## config.mk

```make
export PLATFORM = asap7
export DESIGN_NAME = clkdiv_prog
export DESIGN_NICKNAME = d
export VERILOG_FILES = /design/src/rtl/clkdiv_pkg.sv /design/src/rtl/clkdiv_prog.sv
export SDC_FILE = /design/constraint.sdc
export NUM_CORES = 1
export LEC_CHECK = 0
export BUFFER_PORTS_ARGS = -buffer_cell BUFx2_ASAP7_75t_R
export CORE_ASPECT_RATIO = 0.7
export CORE_UTILIZATION = 50
export CORNER = BC
export DETAILED_ROUTE_END_ITERATION = 7
export GPL_TIMING_DRIVEN = 0
export HOLD_SLACK_MARGIN = 3.0
export PLACE_DENSITY = 0.74
export SYNTH_ARGS = -nofsm -noshare
export SYNTH_HDL_FRONTEND = slang
export SYNTH_SLANG_ARGS = --single-unit
```

## constraint.sdc

```tcl
# times in ps, capacitances in fF
create_clock -name src_clk -period 325 [get_ports src_clk]
set_input_delay 32.5 -clock src_clk [delete_from_list [all_inputs] [get_ports src_clk]]
set_output_delay 32.5 -clock src_clk [all_outputs]
set_load 2 [all_outputs]
```

## src/rtl/clkdiv_pkg.sv

```systemverilog
// Shared types and helpers for the programmable clock divider.
// Phase lengths of zero are promoted to one cycle by eff_len.
package clkdiv_pkg;

   typedef enum logic [1:0] {
      IDLE = 2'd0,
      HIGH = 2'd1,
      LOW  = 2'd2
   } state_t;

   function automatic logic [31:0] eff_len(input logic [31:0] x);
      return (x == 32'd0) ? 32'd1 : x;
   endfunction

endpackage

```

## src/rtl/clkdiv_prog.sv

```systemverilog
// Runtime-programmable clock divider with separate high/low phase lengths,
// shadowed reconfiguration applied at period boundaries and clean stop/start.
module clkdiv_prog
   import clkdiv_pkg::*;
#(
   parameter int CNT_W    = 16,
   parameter int DEF_HIGH = 50,
   parameter int DEF_LOW  = 50
) (
   input  logic             src_clk,
   input  logic             reset,
   input  logic             enable,
   input  logic [CNT_W-1:0] cfg_high,
   input  logic [CNT_W-1:0] cfg_low,
   input  logic             cfg_load,
   output logic             cfg_pending,
   output logic             div_clk,
   output logic             rise_tick,
   output logic             fall_tick,
   output logic             period_done
);

   state_t           state_q, state_d;
   logic [CNT_W-1:0] count_q, count_d;
   logic [CNT_W-1:0] act_high_q, act_low_q;
   logic [CNT_W-1:0] shd_high_q, shd_low_q;
   logic [CNT_W-1:0] eh, el;
   logic             boundary;
   logic             apply;

   assign eh = CNT_W'(eff_len(32'(act_high_q)));
   assign el = CNT_W'(eff_len(32'(act_low_q)));

   always_comb begin
      state_d  = state_q;
      count_d  = count_q;
      boundary = 1'b0;
      apply    = 1'b0;
      case (state_q)
         IDLE: begin
            count_d = '0;
            apply   = cfg_pending;
            if (enable) state_d = HIGH;
         end
         HIGH: begin
            if (count_q < eh - CNT_W'(1)) begin
               count_d = count_q + CNT_W'(1);
            end else begin
               state_d = LOW;
               count_d = '0;
            end
         end
         LOW: begin
            if (count_q < el - CNT_W'(1)) begin
               count_d = count_q + CNT_W'(1);
            end else begin
               // Period boundary: the only point besides IDLE where lengths may change
               boundary = 1'b1;
               count_d  = '0;
               if (enable) begin
                  state_d = HIGH;
                  apply   = cfg_pending;
               end else begin
                  state_d = IDLE;
               end
            end
         end
         default: begin
            state_d = IDLE;
            count_d = '0;
         end
      endcase
   end

   assign rise_tick   = (state_q == HIGH) && (count_q == '0);
   assign fall_tick   = (state_q == LOW)  && (count_q == '0);
   assign period_done = boundary;

   always_ff @(posedge src_clk or posedge reset) begin
      if (reset) begin
         state_q     <= IDLE;
         count_q     <= '0;
         div_clk     <= 1'b0;
         act_high_q  <= CNT_W'(DEF_HIGH);
         act_low_q   <= CNT_W'(DEF_LOW);
         shd_high_q  <= CNT_W'(DEF_HIGH);
         shd_low_q   <= CNT_W'(DEF_LOW);
         cfg_pending <= 1'b0;
      end else begin
         state_q <= state_d;
         count_q <= count_d;
         div_clk <= (state_d == HIGH);
         if (apply) begin
            act_high_q <= shd_high_q;
            act_low_q  <= shd_low_q;
         end
         // A load coinciding with an apply keeps pending set for the next boundary
         if (cfg_load) begin
            shd_high_q  <= cfg_high;
            shd_low_q   <= cfg_low;
            cfg_pending <= 1'b1;
         end else if (apply) begin
            cfg_pending <= 1'b0;
         end
      end
   end

endmodule

```

## asap7_excerpts/config.mk

```make
# From asap7/config.mk (excerpt)
# The design's config.mk overrides what is set with ?=.
export DONT_USE_CELLS          = *x1p*_ASAP7* *xp*_ASAP7*
export DONT_USE_CELLS          += SDF* ICG*
export MIN_ROUTING_LAYER       ?= M2
export MIN_CLK_ROUTING_LAYER   ?= M4
export MAX_ROUTING_LAYER       ?= M7
```

## asap7_excerpts/tech.lef

```lef
# From asap7/lef/asap7_tech_1x_201209.lef (excerpt)
LAYER M1
  TYPE ROUTING ;
  DIRECTION VERTICAL ;
  PITCH 0.036 ;
  WIDTH 0.018 ;
END M1
LAYER M2
  TYPE ROUTING ;
  DIRECTION HORIZONTAL ;
  WIDTH 0.018 ;
  PITCH 0.045 0.036 ;
END M2
LAYER M3
  TYPE ROUTING ;
  DIRECTION VERTICAL ;
  PITCH 0.036 ;
  WIDTH 0.018 ;
END M3
LAYER M4
  TYPE ROUTING ;
  DIRECTION HORIZONTAL ;
  PITCH 0.048 ;
  WIDTH 0.024 ;
END M4
LAYER M5
  TYPE ROUTING ;
  DIRECTION VERTICAL ;
  PITCH 0.048 ;
  WIDTH 0.024 ;
END M5
LAYER M6
  TYPE ROUTING ;
  DIRECTION HORIZONTAL ;
  PITCH 0.064 ;
  WIDTH 0.032 ;
END M6
LAYER M7
  TYPE ROUTING ;
  DIRECTION VERTICAL ;
  PITCH 0.064 ;
  WIDTH 0.032 ;
  TYPE ROUTING ;
  DIRECTION VERTICAL ;
END M7
# From asap7/lef/asap7sc7p5t_28_R_1x_220121a.lef (excerpt)
SITE asap7sc7p5t
  CLASS CORE ;
  SIZE 0.054 BY 0.270 ;
END asap7sc7p5t
```

## asap7_excerpts/setRC.tcl

```tcl
# From asap7/setRC.tcl (excerpt)
# kohm/um and fF/um, for estimates until the routed wires are extracted.
set_layer_rc -layer M2 -resistance 4.62311E-02 -capacitance 1.84542E-01
set_layer_rc -layer M3 -resistance 3.63251E-02 -capacitance 1.53955E-01
set_layer_rc -layer M4 -resistance 2.03083E-02 -capacitance 1.89434E-01
set_layer_rc -layer M5 -resistance 1.93005E-02 -capacitance 1.71593E-01
set_layer_rc -layer M6 -resistance 1.18619E-02 -capacitance 1.76146E-01
set_layer_rc -layer M7 -resistance 1.25311E-02 -capacitance 1.47030E-01
set_wire_rc -signal -resistance 3.23151E-02 -capacitance 1.73323E-01
set_wire_rc -clock -resistance 5.13971E-02 -capacitance 1.44549E-01
```

## asap7_excerpts/cells.lib

```liberty
/* An excerpt, not the whole library; the values are those that the flow read. It holds, for a
   selection of cell families, the type with the most total area after synthesis of the first run.
   It also covers part of the worst setup path after synthesis of the first run. Delay tables are
   given for some arcs of that path, cut to the rows and columns near its slews and loads. Of an
   arc's conditions, only those that set its delay on the path are kept. The other tables are
   samples, cut to their first index points. All files have the units and conditions of the first.
   Everything else is left out. */
/* asap7/lib/NLDM/asap7sc7p5t_AO_RVT_FF_nldm_211120.lib.gz */
library (asap7sc7p5t_AO_RVT_FF_nldm_211120) {
  delay_model : table_lookup;
  capacitive_load_unit (1,ff);
  leakage_power_unit : "1pW";
  time_unit : "1ps";
  voltage_unit : "1V";
  input_threshold_pct_fall : 50;
  input_threshold_pct_rise : 50;
  nom_temperature : 0;
  nom_voltage : 0.77;
  output_threshold_pct_fall : 50;
  output_threshold_pct_rise : 50;
  slew_lower_threshold_pct_fall : 10;
  slew_lower_threshold_pct_rise : 10;
  slew_upper_threshold_pct_fall : 90;
  slew_upper_threshold_pct_rise : 90;
  operating_conditions (PVT_0P77V_0C) {
    process : 1;
    temperature : 0;
    voltage : 0.77;
  }
  lu_table_template (delay_template_7x7_x1) {
    variable_1 : input_net_transition;
    variable_2 : total_output_net_capacitance;
  }
  cell (AO32x1_ASAP7_75t_R) {
    area : 0.11664;
    pin (Y) {
      direction : output;
      function : "(A1 * A2 * A3) + (B1 * B2)";
      max_capacitance : 46.08;
      timing () {
        related_pin : "B1";
        timing_sense : positive_unate;
        timing_type : combinational;
        when : "(A1 * A2 * !A3 * B2)";
        cell_rise (delay_template_7x7_x1) {
          index_1 ("5, 10");
          index_2 ("0.72, 1.44");
          values ( \
            "16.8329, 19.613", \
            "18.3232, 21.0975" \
          );
        }
      }
    }
    pin (A1) {
      direction : input;
      capacitance : 0.555933;
      rise_capacitance : 0.551033;
      fall_capacitance : 0.555933;
    }
    pin (A2) {
      direction : input;
      capacitance : 0.469737;
      rise_capacitance : 0.469737;
      fall_capacitance : 0.466388;
    }
    pin (A3) {
      direction : input;
      capacitance : 0.517448;
      rise_capacitance : 0.517448;
      fall_capacitance : 0.513832;
    }
    pin (B1) {
      direction : input;
      capacitance : 0.485909;
      rise_capacitance : 0.485159;
      fall_capacitance : 0.485909;
    }
    pin (B2) {
      direction : input;
      capacitance : 0.443089;
      rise_capacitance : 0.443089;
      fall_capacitance : 0.437955;
    }
  }
  cell (AOI21x1_ASAP7_75t_R) {
    area : 0.11664;
    leakage_power () {
      value : 80.7926;
    }
    pin (Y) {
      direction : output;
      function : "(!A1 * !B) + (!A2 * !B)";
      max_capacitance : 23.04;
    }
    pin (A1) {
      direction : input;
      capacitance : 1.23979;
      rise_capacitance : 1.22328;
      fall_capacitance : 1.23979;
    }
    pin (A2) {
      direction : input;
      capacitance : 1.08977;
      rise_capacitance : 1.08884;
      fall_capacitance : 1.08977;
    }
    pin (B) {
      direction : input;
      capacitance : 1.24162;
      rise_capacitance : 1.24162;
      fall_capacitance : 1.23913;
    }
  }
}
/* asap7/lib/NLDM/asap7sc7p5t_OA_RVT_FF_nldm_211120.lib.gz */
library (asap7sc7p5t_OA_RVT_FF_nldm_211120) {
  lu_table_template (delay_template_7x7_x1) {
    variable_1 : input_net_transition;
    variable_2 : total_output_net_capacitance;
  }
  power_lut_template (power_template_7x7_x1) {
    variable_1 : input_transition_time;
    variable_2 : total_output_net_capacitance;
  }
  cell (OA211x2_ASAP7_75t_R) {
    area : 0.11664;
    pin (Y) {
      direction : output;
      function : "(A1 * B * C) + (A2 * B * C)";
      max_capacitance : 92.16;
      timing () {
        related_pin : "C";
        timing_sense : positive_unate;
        timing_type : combinational;
        when : "(A1 * A2 * B)";
        cell_fall (delay_template_7x7_x1) {
          index_1 ("5, 10");
          index_2 ("1.44, 2.88");
          values ( \
            "27.1437, 30.0481", \
            "28.6706, 31.5883" \
          );
        }
      }
    }
    pin (A1) {
      direction : input;
      capacitance : 0.541166;
      rise_capacitance : 0.536639;
      fall_capacitance : 0.541166;
    }
    pin (A2) {
      direction : input;
      capacitance : 0.570419;
      rise_capacitance : 0.570067;
      fall_capacitance : 0.570419;
    }
    pin (B) {
      direction : input;
      capacitance : 0.437017;
      rise_capacitance : 0.437017;
      fall_capacitance : 0.430291;
    }
    pin (C) {
      direction : input;
      capacitance : 0.447261;
      rise_capacitance : 0.447261;
      fall_capacitance : 0.439142;
    }
  }
  cell (OA21x2_ASAP7_75t_R) {
    area : 0.10206;
    leakage_power () {
      value : 118.393;
    }
    pin (Y) {
      direction : output;
      function : "(A1 * B) + (A2 * B)";
      max_capacitance : 92.16;
      internal_power () {
        related_pin : "B";
        when : "(!A1 * A2)";
        rise_power (power_template_7x7_x1) {
          index_1 ("5, 10");
          index_2 ("1.44, 2.88");
          values ( \
            "0.2211, 0.231332", \
            "0.215092, 0.224645" \
          );
        }
      }
    }
    pin (A1) {
      direction : input;
      capacitance : 0.618357;
      rise_capacitance : 0.61012;
      fall_capacitance : 0.618357;
    }
    pin (A2) {
      direction : input;
      capacitance : 0.64849;
      rise_capacitance : 0.64849;
      fall_capacitance : 0.648421;
    }
    pin (B) {
      direction : input;
      capacitance : 0.636321;
      rise_capacitance : 0.636321;
      fall_capacitance : 0.629252;
    }
  }
}
/* asap7/lib/NLDM/asap7sc7p5t_SIMPLE_RVT_FF_nldm_211120.lib.gz */
library (asap7sc7p5t_SIMPLE_RVT_FF_nldm_250407) {
  lu_table_template (delay_template_7x7) {
    variable_1 : input_net_transition;
    variable_2 : total_output_net_capacitance;
  }
  cell (AND3x2_ASAP7_75t_R) {
    area : 0.10206;
    pin (Y) {
      direction : output;
      function : "(A * B * C)";
      max_capacitance : 92.16;
      timing () {
        related_pin : "A";
        timing_sense : positive_unate;
        timing_type : combinational;
        cell_rise (delay_template_7x7) {
          index_1 ("5, 10, 20");
          index_2 ("1.44, 2.88, 5.76");
          values ( \
            "19.7908, 22.7188, 27.5813", \
            "21.0839, 24.0122, 28.8687", \
            "23.8646, 26.776, 31.6239" \
          );
        }
      }
    }
    pin (A) {
      direction : input;
      capacitance : 0.654126;
      rise_capacitance : 0.653265;
      fall_capacitance : 0.654126;
    }
    pin (B) {
      direction : input;
      capacitance : 0.612335;
      rise_capacitance : 0.612335;
      fall_capacitance : 0.60135;
    }
    pin (C) {
      direction : input;
      capacitance : 0.645518;
      rise_capacitance : 0.645518;
      fall_capacitance : 0.633676;
    }
  }
  cell (NAND2x1_ASAP7_75t_R) {
    area : 0.08748;
    cell_leakage_power : 73.0228;
    leakage_power () {
      value : 73.0228;
    }
    pin (Y) {
      direction : output;
      function : "(!A) + (!B)";
      max_capacitance : 46.08;
    }
    pin (A) {
      direction : input;
      capacitance : 1.07898;
      rise_capacitance : 1.07898;
      fall_capacitance : 1.04531;
    }
    pin (B) {
      direction : input;
      capacitance : 1.08055;
      rise_capacitance : 1.07894;
      fall_capacitance : 1.08055;
    }
  }
  cell (XNOR2x2_ASAP7_75t_R) {
    area : 0.16038;
    pin (Y) {
      direction : output;
      function : "(A * B) + (!A * !B)";
      max_capacitance : 92.16;
      timing () {
        related_pin : "B";
        timing_sense : negative_unate;
        timing_type : combinational;
        when : "!A";
        cell_fall (delay_template_7x7) {
          index_1 ("10, 20");
          index_2 ("2.88, 5.76, 11.52");
          values ( \
            "28.3497, 32.6001, 39.9901", \
            "30.2613, 34.5213, 41.9206" \
          );
        }
      }
    }
    pin (A) {
      direction : input;
      capacitance : 1.08224;
      rise_capacitance : 1.07583;
      fall_capacitance : 1.08224;
    }
    pin (B) {
      direction : input;
      capacitance : 1.01434;
      rise_capacitance : 1.01434;
      fall_capacitance : 0.918217;
    }
  }
}
/* asap7/lib/NLDM/asap7sc7p5t_SEQ_RVT_FF_nldm_220123.lib */
library (asap7sc7p5t_SEQ_RVT_FF_nldm_220123) {
  power_lut_template (passive_power_template_7x1) {
    variable_1 : input_transition_time;
  }
  cell (DFFASRHQNx1_ASAP7_75t_R) {
    area : 0.37908;
    leakage_power () {
      value : 190.671;
    }
    pin (QN) {
      direction : output;
      function : "IQN";
      max_capacitance : 46.08;
    }
    pin (CLK) {
      direction : input;
      capacitance : 0.503152;
      rise_capacitance : 0.503152;
      fall_capacitance : 0.502958;
      internal_power () {
        when : "(!D * !RESETN * !SETN * !QN)";
        rise_power (passive_power_template_7x1) {
          index_1 ("5, 10");
          values ( \
            "0.3345, 0.32966" \
          );
        }
      }
    }
    pin (D) {
      direction : input;
      capacitance : 0.623429;
      rise_capacitance : 0.623429;
      fall_capacitance : 0.620511;
    }
    pin (RESETN) {
      direction : input;
      capacitance : 0.802909;
      rise_capacitance : 0.802909;
      fall_capacitance : 0.800303;
    }
    pin (SETN) {
      direction : input;
      capacitance : 1.16446;
      rise_capacitance : 1.16211;
      fall_capacitance : 1.16446;
    }
    ff (IQN,IQNN) {
      clear : "!SETN";
      clocked_on : "CLK";
      next_state : "!D";
      preset : "!RESETN";
    }
  }
}
```

Yosys cells after proc, flatten, opt, wreduce, memory -nomap -nowiden

Index checks and enable logic that the tools add are counted.

Order comparisons: 2
Equality and inequality tests: 3
Reductions and logical operators: 7
Add/subtract/negate cells: 3
Muxes and demuxes: 17

Operators by type and width:

| operator              | number |
|---|---|
| $mux 16               | 4 |
| $logic_not 16->1      | 3 |
| $lt 16x16->1          | 2 |
| $pmux 16 s2           | 1 |
| $sub 16x1->16 const B | 2 |
| $add 16x1->16 const B | 1 |
| $mux 1                | 7 |
| $mux 2                | 3 |
| $pmux 2 s3            | 1 |
| $eq 2x1->1 const B    | 2 |
| $eq 2x2->1 const B    | 1 |
| $logic_and 1x1->1     | 2 |
| $logic_not 2->1       | 1 |
| $pmux 1 s2            | 1 |
| $reduce_bool 2->1     | 1 |

Word-level logic and storage cells: 40
Flip-flop bits (word level): 84

Logic depth before layout (Yosys ltp)

Gate-level depths: netlist of the first run.

Depth after elaboration: 8
Depth in mapped cells: 14
Gate-level depth less buffers: 10

Worst setup path before layout of the first run

Ideal clock, no wire load.

Path type: register to register
Start: register act_high_q[4]
End: register count_q[12]
Required time: 310.2 ps
Path slack: -7.7 ps
Data arrival time: 317.9 ps
Cell stages (with the launch flop): 14
Setup time: 14.8 ps
Cells stage by stage: DFFASRHQNx1 > BUFx3 > AND4x1 > AND2x2 > AND5x1 > XNOR2x2 > XOR2x1 > OA211x2 > INVx1 > OA21x2 > AO32x1 > BUFx3 > BUFx12f > AND3x2

Cells in the longest elaborated chain, start to end: 6

Ends and longest elaborated chain:

| what                   | line              | RTL |
|---|---|---|
| start, declared        | clkdiv_prog.sv:25 | `logic [CNT_W-1:0] act_high_q, act_low_q;` |
| start signal, assigned | clkdiv_prog.sv:84 | `act_high_q <= CNT_W'(DEF_HIGH);` |
| start signal, assigned | clkdiv_prog.sv:94 | `act_high_q <= shd_high_q;` |
| $logic_not 16->1       | clkdiv_pkg.sv:12  | `return (x == 32'd0) ? 32'd1 : x;` |
| $mux 16 *              | clkdiv_pkg.sv:12  |  |
| $sub 16x1->16 *        | clkdiv_prog.sv:46 | `if (count_q < eh - CNT_W'(1)) begin` |
| $lt 16x16->1 *         | clkdiv_prog.sv:46 |  |
| $mux 16 *              | clkdiv_prog.sv:46 |  |
| $pmux 16 s2 *          | clkdiv_prog.sv:39 | `case (state_q)` |
| via count_d[12]        | clkdiv_prog.sv:24 | `logic [CNT_W-1:0] count_q, count_d;` |
| end signal, assigned   | clkdiv_prog.sv:91 | `count_q <= count_d;` |
| end, declared          | clkdiv_prog.sv:24 |  |

The timed path passes the listed nets; every way through them passes the cells marked *.
A chain may end at the register's enable or synchronous reset.

Worst setup path after layout of the first run

Start: register act_low_q[8]
End: output port period_done

Cells in the longest elaborated chain, start to end: 6

Ends and longest elaborated chain:

| what                   | line              | RTL |
|---|---|---|
| start, declared        | clkdiv_prog.sv:25 |  |
| start signal, assigned | clkdiv_prog.sv:85 | `act_low_q <= CNT_W'(DEF_LOW);` |
| start signal, assigned | clkdiv_prog.sv:95 | `act_low_q <= shd_low_q;` |
| $logic_not 16->1       | clkdiv_pkg.sv:12  |  |
| $mux 16 *              | clkdiv_pkg.sv:12  |  |
| $sub 16x1->16 *        | clkdiv_prog.sv:54 | `if (count_q < el - CNT_W'(1)) begin` |
| $lt 16x16->1 *         | clkdiv_prog.sv:54 |  |
| $mux 1 *               | clkdiv_prog.sv:54 |  |
| $mux 1 *               | clkdiv_prog.sv:39 |  |
| end, declared          | clkdiv_prog.sv:20 | `output logic period_done` |

Every way passes the cells marked *; elsewhere a longest branch is shown, timed or not.

The excerpt's cells in the synthesized netlist of the first run

Cells by type:

| cell type        | number | area (sq um) |
|---|---|---|
| DFFASRHQNx1      | 83     | 31.464 |
| OA21x2           | 78     | 7.961 |
| NAND2x1          | 59     | 5.161 |
| AOI21x1          | 32     | 3.732 |
| XNOR2x2          | 23     | 3.689 |
| OA211x2          | 13     | 1.516 |
| AO32x1           | 5      | 0.583 |
| AND3x2           | 5      | 0.510 |
| other types (34) | 292    | 27.119 |
| total            | 590    | 81.735 |

Slew, load and delay along the worst setup path after synthesis of the first run

Ideal clock, no wire load.

Path type: register to register
Launch clock arrival: 0.0 ps

Arc by arc:

| cell type   | pins      | edges        | slew at the input (ps) | output load (fF) | cell delay (ps) |
|---|---|---|---|---|---|
| DFFASRHQNx1 | CLK to QN | rise to rise | 0.0                    | 0.69             | 35.3 |
| BUFx3       | A to Y    | rise to rise | 13.3                   | 7.87             | 20.5 |
| AND4x1      | A to Y    | rise to rise | 18.8                   | 3.53             | 32.1 |
| AND2x2      | B to Y    | rise to rise | 27.1                   | 4.06             | 24.2 |
| AND5x1      | D to Y    | rise to rise | 16.4                   | 1.67             | 33.2 |
| XNOR2x2     | B to Y    | rise to fall | 18.2                   | 2.89             | 29.9 |
| XOR2x1      | B to Y    | fall to fall | 12.4                   | 0.44             | 17.4 |
| OA211x2     | C to Y    | fall to fall | 9.9                    | 0.68             | 27.1 |
| INVx1       | A to Y    | fall to rise | 9.3                    | 1.85             | 9.6 |
| OA21x2      | A1 to Y   | rise to rise | 13.4                   | 1.12             | 17.7 |
| AO32x1      | B1 to Y   | rise to rise | 7.9                    | 0.69             | 17.6 |
| BUFx3       | A to Y    | rise to rise | 9.8                    | 6.51             | 18.3 |
| BUFx12f     | A to Y    | rise to rise | 16.1                   | 8.86             | 15.8 |
| AND3x2      | A to Y    | rise to rise | 9.1                    | 0.62             | 19.2 |

Data arrival time: 317.9 ps
Required time: 310.2 ps
Path slack: -7.7 ps

==> results of run 1 <==
[worst max path at each step]
stage            startpoint       endpoint  depth (start not counted)
6_report       act_low_q[8]    period_done                         11
5_1_grt        act_low_q[8]    period_done                         11
4_1_cts        act_low_q[4]    period_done                         12
3_5_place_dp   act_low_q[5]  act_high_q[7]                         11
3_3_place_gp   act_low_q[5]  act_high_q[7]                         11
2_1_floorplan  act_low_q[5]  act_high_q[5]                         11
[what timing repair did]
action / 4_1_cts / 5_1_grt
cloned: 3 / 3
setup buffers: 46 / 22
hold buffers: 34 / 3
hold endpoints to repair: 49 / 3
endpoints found under the setup margin: 50 / 50
resized for setup: 37 / 17
pin swaps: 23 / 16
[synthesized netlist by cell type (2+ instances only)]
master,count,area [um2]
OA211x2,13,1.516
OR3x1,29,2.537
NAND2x1,59,5.161
NAND3x1,3,0.4811
AOI21x1,32,3.732
AND5x1,9,1.050
OR2x2,13,1.137
AO21x1,26,2.274
AND3x1,32,2.799
INVx1,49,2.143
MAJx2,3,0.3937
BUFx6f,3,0.4374
AO32x1,5,0.5832
AND2x2,15,1.312
AND2x4,5,0.7290
BUFx3,10,0.8748
AND4x1,12,1.225
OR5x1,2,0.2333
OA21x2,78,7.961
AO31x2,3,0.6998
OR4x1,7,0.7144
XOR2x2,6,0.9623
BUFx2,27,1.968
NOR2x1,6,0.5249
DFFASRHQNx1,83,31.46
NOR2x2,2,0.2916
XNOR2x2,23,3.689
AO221x1,6,0.8748
NOR3x1,2,0.3208
OAI21x1,11,1.283
AND3x2,5,0.5103
[critical path, stage by stage, from the launching register on]
cell and delay [ps]:
DFFASRHQNx1 48, AND5x2 39, AND2x4 20, AO21x1 18
XNOR2x2 25, OR3x1 23, OR2x2 17, AO21x2 20
AO31x2 17, NAND2x1 9, AND2x2 15, BUFx3 13
[registers in the layout, summed over array words and instances, names as in the netlist]
signal,count
act_high_q,16
act_low_q,16
count_q,16
shd_high_q,16
shd_low_q,16
state_q,2
cfg_pending,1
[routing by layer]
| layer | vias to the layer above | GRT usage | share of wire |
|---|---|---|---|
| M7 | - | 0 | 0 |
| M6 | 0 | 0 | 0 |
| M5 | 0 | 0.02063 | 0.020 |
| M4 | 27 | 0.03395 | 0.12 |
| M3 | 413 | 0.1783 | 0.47 |
| M2 | 3545 | 0.2446 | 0.39 |
| M1 | 2455 | - | - |
[cell families (layout without fill, tap and decap cells)]
| family | after synthesis | after routing | share of synthesized area |
|---|---|---|---|
| AND/OR/NAND/NOR | 204 | 204 | 0.2396 |
| XOR/XNOR | 30 | 30 | 0.05904 |
| buffers and inverters | 90 | 254 | 0.06957 |
| adder cells (fa/ha/maj) | 3 | 3 | 0.004816 |
| AO/OA/AOI/OAI | 179 | 179 | 0.2415 |
| flip-flops | 83 | 83 | 0.3849 |
| other | 1 | 83 | 0.0005351 |
[layout by cell type, fill, tap and decap left out, types with 4 or more instances in the layout]
master	n
XNOR2x2	23
NOR2x1	6
AOI21x1	32
AND3x1	29
OR2x2	13
OA211x2	13
AO221x1	6
TIEHIx1	83
BUFx3	62
OR4x1	7
BUFx2	100
INVx1	47
XOR2x2	6
OAI21x1	11
NAND2x1	57
AND2x4	7
OA21x2	78
AO32x1	5
AO21x1	24
DFFASRHQNx1	83
BUFx4	9
AND2x2	13
OR3x1	26
AND4x1	9
BUFx6f	22
AND4x2	4
AND3x2	5
AND5x1	7
[layout make-up]
class                      count  area (um2)
multi-input combinational    416       45.72
inverter                      49       2.172
fill                         789       56.07
tie                           83       3.630
timing repair buffer         152       13.57
clock inverter                 6      0.7727
clock buffer                  10      0.9914
tap                           78       2.274
sequential                    83       31.46
buffer                        37       3.674
[metrics by stage]
stage	cell area (um2)	power, uW
global placement	90.88	1138
CTS	101.5	1477
global route	104.3	1547
finish	104.3	1503
floorplan	85.69	1078
detailed placement	91.53	1151
[power by group through the flow]
stage	Sequential, uW	Combinational (uW)	Clock [uW]
floorplan	540	538	0
global placement	556	582	0
detailed placement	556	595	0
CTS	512	729	236
global route	520	780	247
finish	515	754	234
==> flow_summary.json, run 1 <==
{
  "outcome": "finished, violations left",
  "violations": "negative setup slack",
  "power_frac_seq": 0.343,
  "report.final.slew_viol_count": 0,
  "syn_inst": 590,
  "crit_type": "reg2out",
  "cp.required_ps": 293,
  "power.share.clock": 0.156,
  "layout_min_cycle_time_ps": 349.6,
  "grt_setup_unrepaired": "yes",
  "worstSetupStartpointType": "register",
  "ant_nets": 0,
  "worstReg2RegStart": "act_low_q[8]",
  "cts_made_buffers": 9,
  "synthFlopType": "DFFASRHQNx1",
  "synth-seq-area-share": 0.3849,
  "m2Wirelength_um": 690,
  "grt_max_degree": 42,
  "synth_cell_types": 42,
  "fin_crit_sh": 1.076,
  "power.density_nw_per_um2": 14410,
  "dr_total_vias": 6440,
  "sw_frac_of_total": 0.3747,
  "nets": 867,
  "hold_viol": 0,
  "setup_viol": 46,
  "core_um2": 160.4,
  "max_slew.worst_pin.slew_ps": 71.40,
  "io_pins": 41,
  "p_int_uw": 939.5,
  "first_pass_iters": 4,
  "crit_path_end_kind": "output port",
  "switchingPower_uw": 562.9,
  "hold_ws_ps": 5.790,
  "rows": 39,
  "syn_to_final_growth_pct": 27.58,
  "async_flop_share": 1.000,
  "irDropWorstVdd_mv": 5.313,
  "synth_area_um2": 81.74,
  "routed_wl_um": 1778,
  "maxCapViolCount": 0,
  "fp.dieArea_um2": 219.4,
  "comb_power_share": 0.502,
  "cts-root-buf": "BUFx4",
  "wl_m4_um": 214,
  "grt_first_pass_wirelength_um": 2771,
  "crit_fanout": 7,
  "synth.ff_latch_count": 83,
  "gr-usage-all-layers": 0.09671,
  "relSlewSlack": 0.7769,
  "die_x_um": 17.28,
  "floorplan.initialDensity": 0.5097,
  "cts_tree": "done",
  "route.m3.wl_um": 837,
  "portBuffers": 40,
  "cts_num_sinks": 83,
  "antennaDiodeCount": 0,
  "gp_congestion": 0.5723,
  "worstSkewPairLatency_ps": 50,
  "max_freq_ghz": 2.860,
  "yosys_warnings": 1,
  "leakagePower_uw": 0.06347,
  "grt_overflow": 0,
  "drt_iter0_markers": 179,
  "dp.cells": 792,
  "fin_setup_tns_ps": -646.1,
  "dpl.hpwl_um": 1261,
  "arrival_ps": 317,
  "r2r_cells": 13,
  "clockBufferDepth": 2,
  "clock_skew_ps": 3.833,
  "avgSynthCellArea_um2": 0.1385,
  "hold_class": "in2async",
  "r2r-end": "act_high_q[11]",
  "dp_slack_ps": -24.86,
  "clk_pin_slew_ps": 21,
  "drive_gt1_frac": 0.4725,
  "worst_slack_ps": -24.63,
  "fin_util": 0.6503,
  "grt_pass1_vias": 5784,
  "drc": 0,
  "avgViaCountPerCell": 7.046,
  "htreeDepth": 3,
  "routedWlPerCell_um": 1.945,
  "dieHeight_um": 12.70,
  "r2r_slack_ps": -21,
  "stdcell_count": 914
}
Power figures use the tool's default switching activity.
==> run 2: changes to the inputs <==
--- a/config.mk
+++ b/config.mk
@@ -9,6 +9,7 @@
 export CORE_ASPECT_RATIO = 0.7
 export CORE_UTILIZATION = 50
 export CORNER = BC
+export CTS_BUF_LIST = BUFx8_ASAP7_75t_R
 export DETAILED_ROUTE_END_ITERATION = 7
 export GPL_TIMING_DRIVEN = 0
 export HOLD_SLACK_MARGIN = 3.0
==> flow_summary.json, run 2 (synthesis results as in run 1) <==
{
  "placed_cell_area_um2": 91.53,
  "relSlewSlack": 0.7775,
  "hold_class": "in2reg",
  "cts_made_buffers": 9,
  "rows": 39,
  "worstSetupStartpointType": "register",
  "syn_to_final_growth_pct": 28.11,
  "hold_viol": 0,
  "arrival_ps": 308,
  "ant_nets": 0,
  "max_freq_ghz": 2.941,
  "power.density_nw_per_um2": 15130,
  "grt_max_degree": 42,
  "clockBufferDepth": 2,
  "final_cell_mix": "92 x BUFx2, 83 x DFFASRHQNx1, 83 x TIEHIx1",
  "gp_congestion": 0.5723,
  "stdcell_count": 912,
  "dr_total_vias": 6459,
  "grt_pass1_vias": 5782,
  "fin_crit_sh": 1.046,
  "n_fill_cell": 786,
  "max_slew.worst_pin.slew_ps": 71.20,
  "violations": "negative setup slack",
  "cts_num_sinks": 83,
  "setup_viol": 32,
  "grt_overflow": 0,
  "crit_type": "reg2out",
  "leakagePower_uw": 0.06379,
  "worst_slack_ps": -15.01,
  "antennaDiodeCount": 0,
  "fp.dieArea_um2": 219.4,
  "cts_tree": "done",
  "gr-usage-all-layers": 0.09621,
  "power_uw": 1584,
  "cp.required_ps": 293,
  "final_common_cell": "BUFx2",
  "routedWlPerCell_um": 1.955,
  "avgViaCountPerCell": 7.082,
  "die_x_um": 17.28,
  "wl_m4_um": 225,
  "worstReg2RegStart": "act_low_q[8]",
  "dp.cells": 792,
  "cts-root-buf": "BUFx8",
  "nets": 865,
  "irDropWorstVdd_mv": 5.937,
  "drc": 0,
  "grt_first_pass_wirelength_um": 2764,
  "outcome": "finished, violations left",
  "grt_setup_unrepaired": "yes",
  "htreeDepth": 3,
  "dpl.hpwl_um": 1261,
  "drt_iter0_markers": 176,
  "dieHeight_um": 12.70,
  "clock_skew_ps": 3.218,
  "crit_fanout": 7,
  "startpoint": "act_low_q[8]",
  "route.m3.wl_um": 836,
  "maxCapViolCount": 0,
  "final_design_area_no_fill_um2": 104.7,
  "core_um2": 160.4,
  "clk_pin_slew_ps": 14,
  "worstSkewPairLatency_ps": 43,
  "crit_path_end_kind": "output port",
  "layout_min_cycle_time_ps": 340.0,
  "io_pins": 41,
  "drive_gt1_frac": 0.4724,
  "portBuffers": 40,
  "report.final.slew_viol_count": 0,
  "hold_ws_ps": 3.911,
  "min_from": "cfg_low[13]",
  "routed_wl_um": 1783,
  "floorplan.initialDensity": 0.5097,
  "first_pass_iters": 4,
  "m2Wirelength_um": 682
}
run 2: changes by cell type in the layout (fill, tap and decap cells not counted), moves of 2 or more:
cell,previous run,this run
BUFx3,62,70
BUFx4f,2,0
AND3x4,3,5
BUFx4,9,0
BUFx2,100,92
BUFx8,0,9
run 2: stage by stage:
step	util	TNS [ps]	worst slack, ps
after CTS	0.6352	-41.54	-15.91
after detailed placement	0.5708	-733.6	-24.86
after global placement	0.5667	-652.9	-22.53
after floorplan	-	0	0.3710
final	0.6530	-189.4	-15.01
after global routing	0.6530	-431.5	-23.72
run 2: worst paths after layout:
kind | endpoint | slack (ps) | cells past startpoint
max | period_done | -15 | 11
min | shd_low_q[13] | 4 | 2
max reg2reg | act_low_q[10] | -11 | 12
min reg2reg | act_low_q[6] | 38 | 1
max in group asynchronous | shd_low_q[5] | 239 | 4
min in group asynchronous | shd_high_q[11] | 14 | 3
run 2: cell type report:
cell class	count	area, um2	area share
multi-input cells	416	45.84	0.4378
flip-flops and latches	83	31.46	0.3005
repair buffers	150	13.21	0.1261
plain buffers	37	3.732	0.03564
tie cells	83	3.630	0.03467
well taps	78	2.274	0.02172
inverters	49	2.172	0.02075
clock buffers	9	1.575	0.01504
clock inverters	7	0.8165	0.007797
run 2: worst max-delay path, stage by stage (launching register included):
cell and delay, ps:
DFFASRHQNx1 46, AND5x2 39, AND2x4 19, AO21x1 18
XNOR2x2 25, OR3x1 23, OR2x2 17, AO21x2 20
AO31x2 18, NAND2x1 9, AND2x2 15, BUFx3 13
run 2: where the power goes:
group,switching (uW),internal [uW]
logic,348,429
registers,68.5,443
clock network,156,139
total,573,1010
run 2: routing by layer:
metal	share of wire	up-vias	GRT usage
M7	0	-	0
M6	0	0	0
M5	0.022	0	0.01970
M4	0.13	38	0.03819
M3	0.47	440	0.1773
M2	0.38	3530	0.2400
M1	-	2451	-
run 2: repair_timing:
action | CTS | global route
gates cloned | 1 | 5
hold buffers | 30 | 1
hold endpoints to repair | 41 | 1
setup buffers | 49 | 22
setup endpoints to repair | 50 | 48
resized for setup | 33 | 22
pin swaps | 18 | 20
==> run 3: changes to the inputs <==
==> constraint.sdc (replaced) <==
# times in ps, capacitances in fF
create_clock -name src_clk -period 325 [get_ports src_clk]
set_input_delay 16.25 -clock src_clk [delete_from_list [all_inputs] [get_ports src_clk]]
set_output_delay 16.25 -clock src_clk [all_outputs]
set_load 2 [all_outputs]
==> flow_summary.json, run 3 (synthesis results as in run 1) <==
{
  "hold_viol": 0,
  "final_common_cell": "BUFx2",
  "worstSetupStartpointType": "register",
  "cts_made_buffers": 9,
  "clk_pin_slew_ps": 15,
  "crit_type": "reg2reg",
  "worstSkewPairLatency_ps": 43,
  "worst_slack_ps": -4.679,
  "nets": 890,
  "htreeDepth": 3,
  "use_m4": 0.03430,
  "holdPathStages": 3,
  "irDropWorstVdd_mv": 6.064,
  "layout_min_cycle_time_ps": 329.7,
  "report.final.slew_viol_count": 0,
  "final_design_area_no_fill_um2": 106.1,
  "min_from": "enable",
  "drc": 0,
  "cts_num_sinks": 83,
  "avgViaCountPerCell": 7.015,
  "dieHeight_um": 12.70,
  "top_usage_layer": "M2",
  "power.density_nw_per_um2": 14900,
  "dpl.hpwl_um": 1261,
  "grt_pass1_vias": 5956,
  "grt_setup_unrepaired": "yes",
  "cpPeakStageDelay_ps": 46,
  "first_pass_iters": 4,
  "register_area_um2": 31.46,
  "gr-usage-all-layers": 0.09966,
  "syn_to_final_growth_pct": 29.75,
  "placed_cell_area_um2": 91.53,
  "die_x_um": 17.28,
  "drt_iter0_markers": 135,
  "grt_max_degree": 42,
  "cp.required_ps": 354,
  "r2r-end": "act_high_q[7]",
  "max_freq_ghz": 3.033,
  "gp_congestion": 0.5723,
  "worstReg2RegStart": "act_low_q[8]",
  "core_um2": 160.4,
  "drive_gt1_frac": 0.4878,
  "floorplan.initialDensity": 0.5097,
  "cts-root-buf": "BUFx8",
  "r2r_cells": 11,
  "routedWlPerCell_um": 1.940,
  "leakagePower_uw": 0.06373,
  "setup_viol": 25,
  "hold_class": "in2reg",
  "multi_input_area_um2": 45.90,
  "crit_chain": "AND5x2 -> AND2x4 -> AND4x1 -> XNOR2x2 -> AO222x2 -> OA211x2 -> AO31x2 -> AO31x2 -> NOR2x2 -> BUFx6f -> OA21x2",
  "fin_crit_sh": 1.014,
  "use_m2": 0.2472,
  "grt_first_pass_wirelength_um": 2844,
  "violations": "negative setup slack",
  "worstHoldEndpoint": "state_q[0]",
  "final_cell_mix": "128 x BUFx2, 83 x DFFASRHQNx1, 83 x TIEHIx1",
  "clockBufferDepth": 2,
  "ant_nets": 0,
  "clock_skew_ps": 4.102,
  "r2r_slack_ps": -5,
  "n_fill_cell": 776,
  "maxCapViolCount": 0,
  "antennaDiodeCount": 0,
  "grt_use_m3": 0.1892,
  "io_pins": 41,
  "cp_top_family": "compound AO/OA/AOI/OAI gates",
  "crit_top_cell": "AO31x2",
  "dr_total_vias": 6573,
  "portBuffers": 40,
  "grt_overflow": 0,
  "crit_fanout": 6,
  "rows": 39,
  "max_slew.worst_pin.slew_ps": 70.43,
  "arrival_ps": 358,
  "critPathBufInv": 1,
  "hold_ws_ps": 5.097,
  "outcome": "finished, violations left",
  "routed_wl_um": 1818,
  "cts_tree": "done",
  "critical-path-slowest-cell": "DFFASRHQNx1",
  "fp.dieArea_um2": 219.4,
  "relSlewSlack": 0.7799,
  "crit_path_end_kind": "register"
}
[run 3: tightest hold or removal path, stage by stage]
cell    delay (ps)
BUFx2           10
BUFx2           14
AO32x1          18
[run 3: area by class of cell]
cell class | instances | area share
buffer | 38 | 0.03574
clock buffer | 9 | 0.01485
clock inverter | 7 | 0.007699
inverter | 49 | 0.02048
multi-input combinational | 416 | 0.4328
sequential | 83 | 0.2967
tap | 78 | 0.02145
tie | 83 | 0.03423
timing repair buffer | 174 | 0.1361
[run 3: per-stage QoR]
stage | util | std cells | worst slack (ps) | TNS (ps) | power, uW
final | 0.6614 | 937 | -4.679 | -53.77 | 1580
after detailed placement | 0.5708 | 792 | -24.86 | -733.6 | 1151
after floorplan | - | 672 | 0.3710 | 0 | 1078
after global routing | 0.6614 | 937 | -9.240 | -265.7 | 1623
after CTS | 0.6488 | 921 | -2.927 | -34.72 | 1548
after global placement | 0.5667 | 790 | -22.53 | -639.1 | 1138
[run 3: worst max-delay path by stage]
stage | slack (ps) | depth (start not counted) | from | endpoint
after floorplan | 0.4 | 11 | act_low_q[5] | act_high_q[5]
after global placement | -23 | 11 | act_low_q[5] | act_high_q[7]
after detailed placement | -25 | 11 | act_low_q[5] | act_high_q[7]
after CTS | -3 | 14 | act_high_q[0] | count_q[6]
after global routing | -9 | 11 | act_low_q[8] | act_high_q[7]
final | -5 | 11 | act_low_q[8] | act_high_q[7]
[run 3: layer usage]
metal	up-vias	share of wire	routed length [um]
M1	2501	-	-
M2	3608	0.38	694
M3	428	0.48	877
M4	36	0.12	212
M5	0	0.019	34
M6	0	0	0
M7	-	0	0
[run 3: what timing repair did]
| item | in CTS | in global routing |
|---|---|---|
| gates resized for setup | 30 | 13 |
| setup endpoints to repair | 50 | 49 |
| pin swaps | 17 | 24 |
| gates cloned | 1 | 1 |
| setup buffers | 45 | 18 |
| hold endpoints to repair | 49 | 0 |
| hold buffers | 67 | 0 |
[run 3: power breakdown]
group / leakage [uW] / switching [uW] / total [uW] / internal (uW)
clock: 0.00182 / 157 / 296 / 139
combinational: 0.0520 / 347 / 771 / 424
sequential: 0.00992 / 69.7 / 513 / 443
total: 0.0637 / 574 / 1580 / 1010
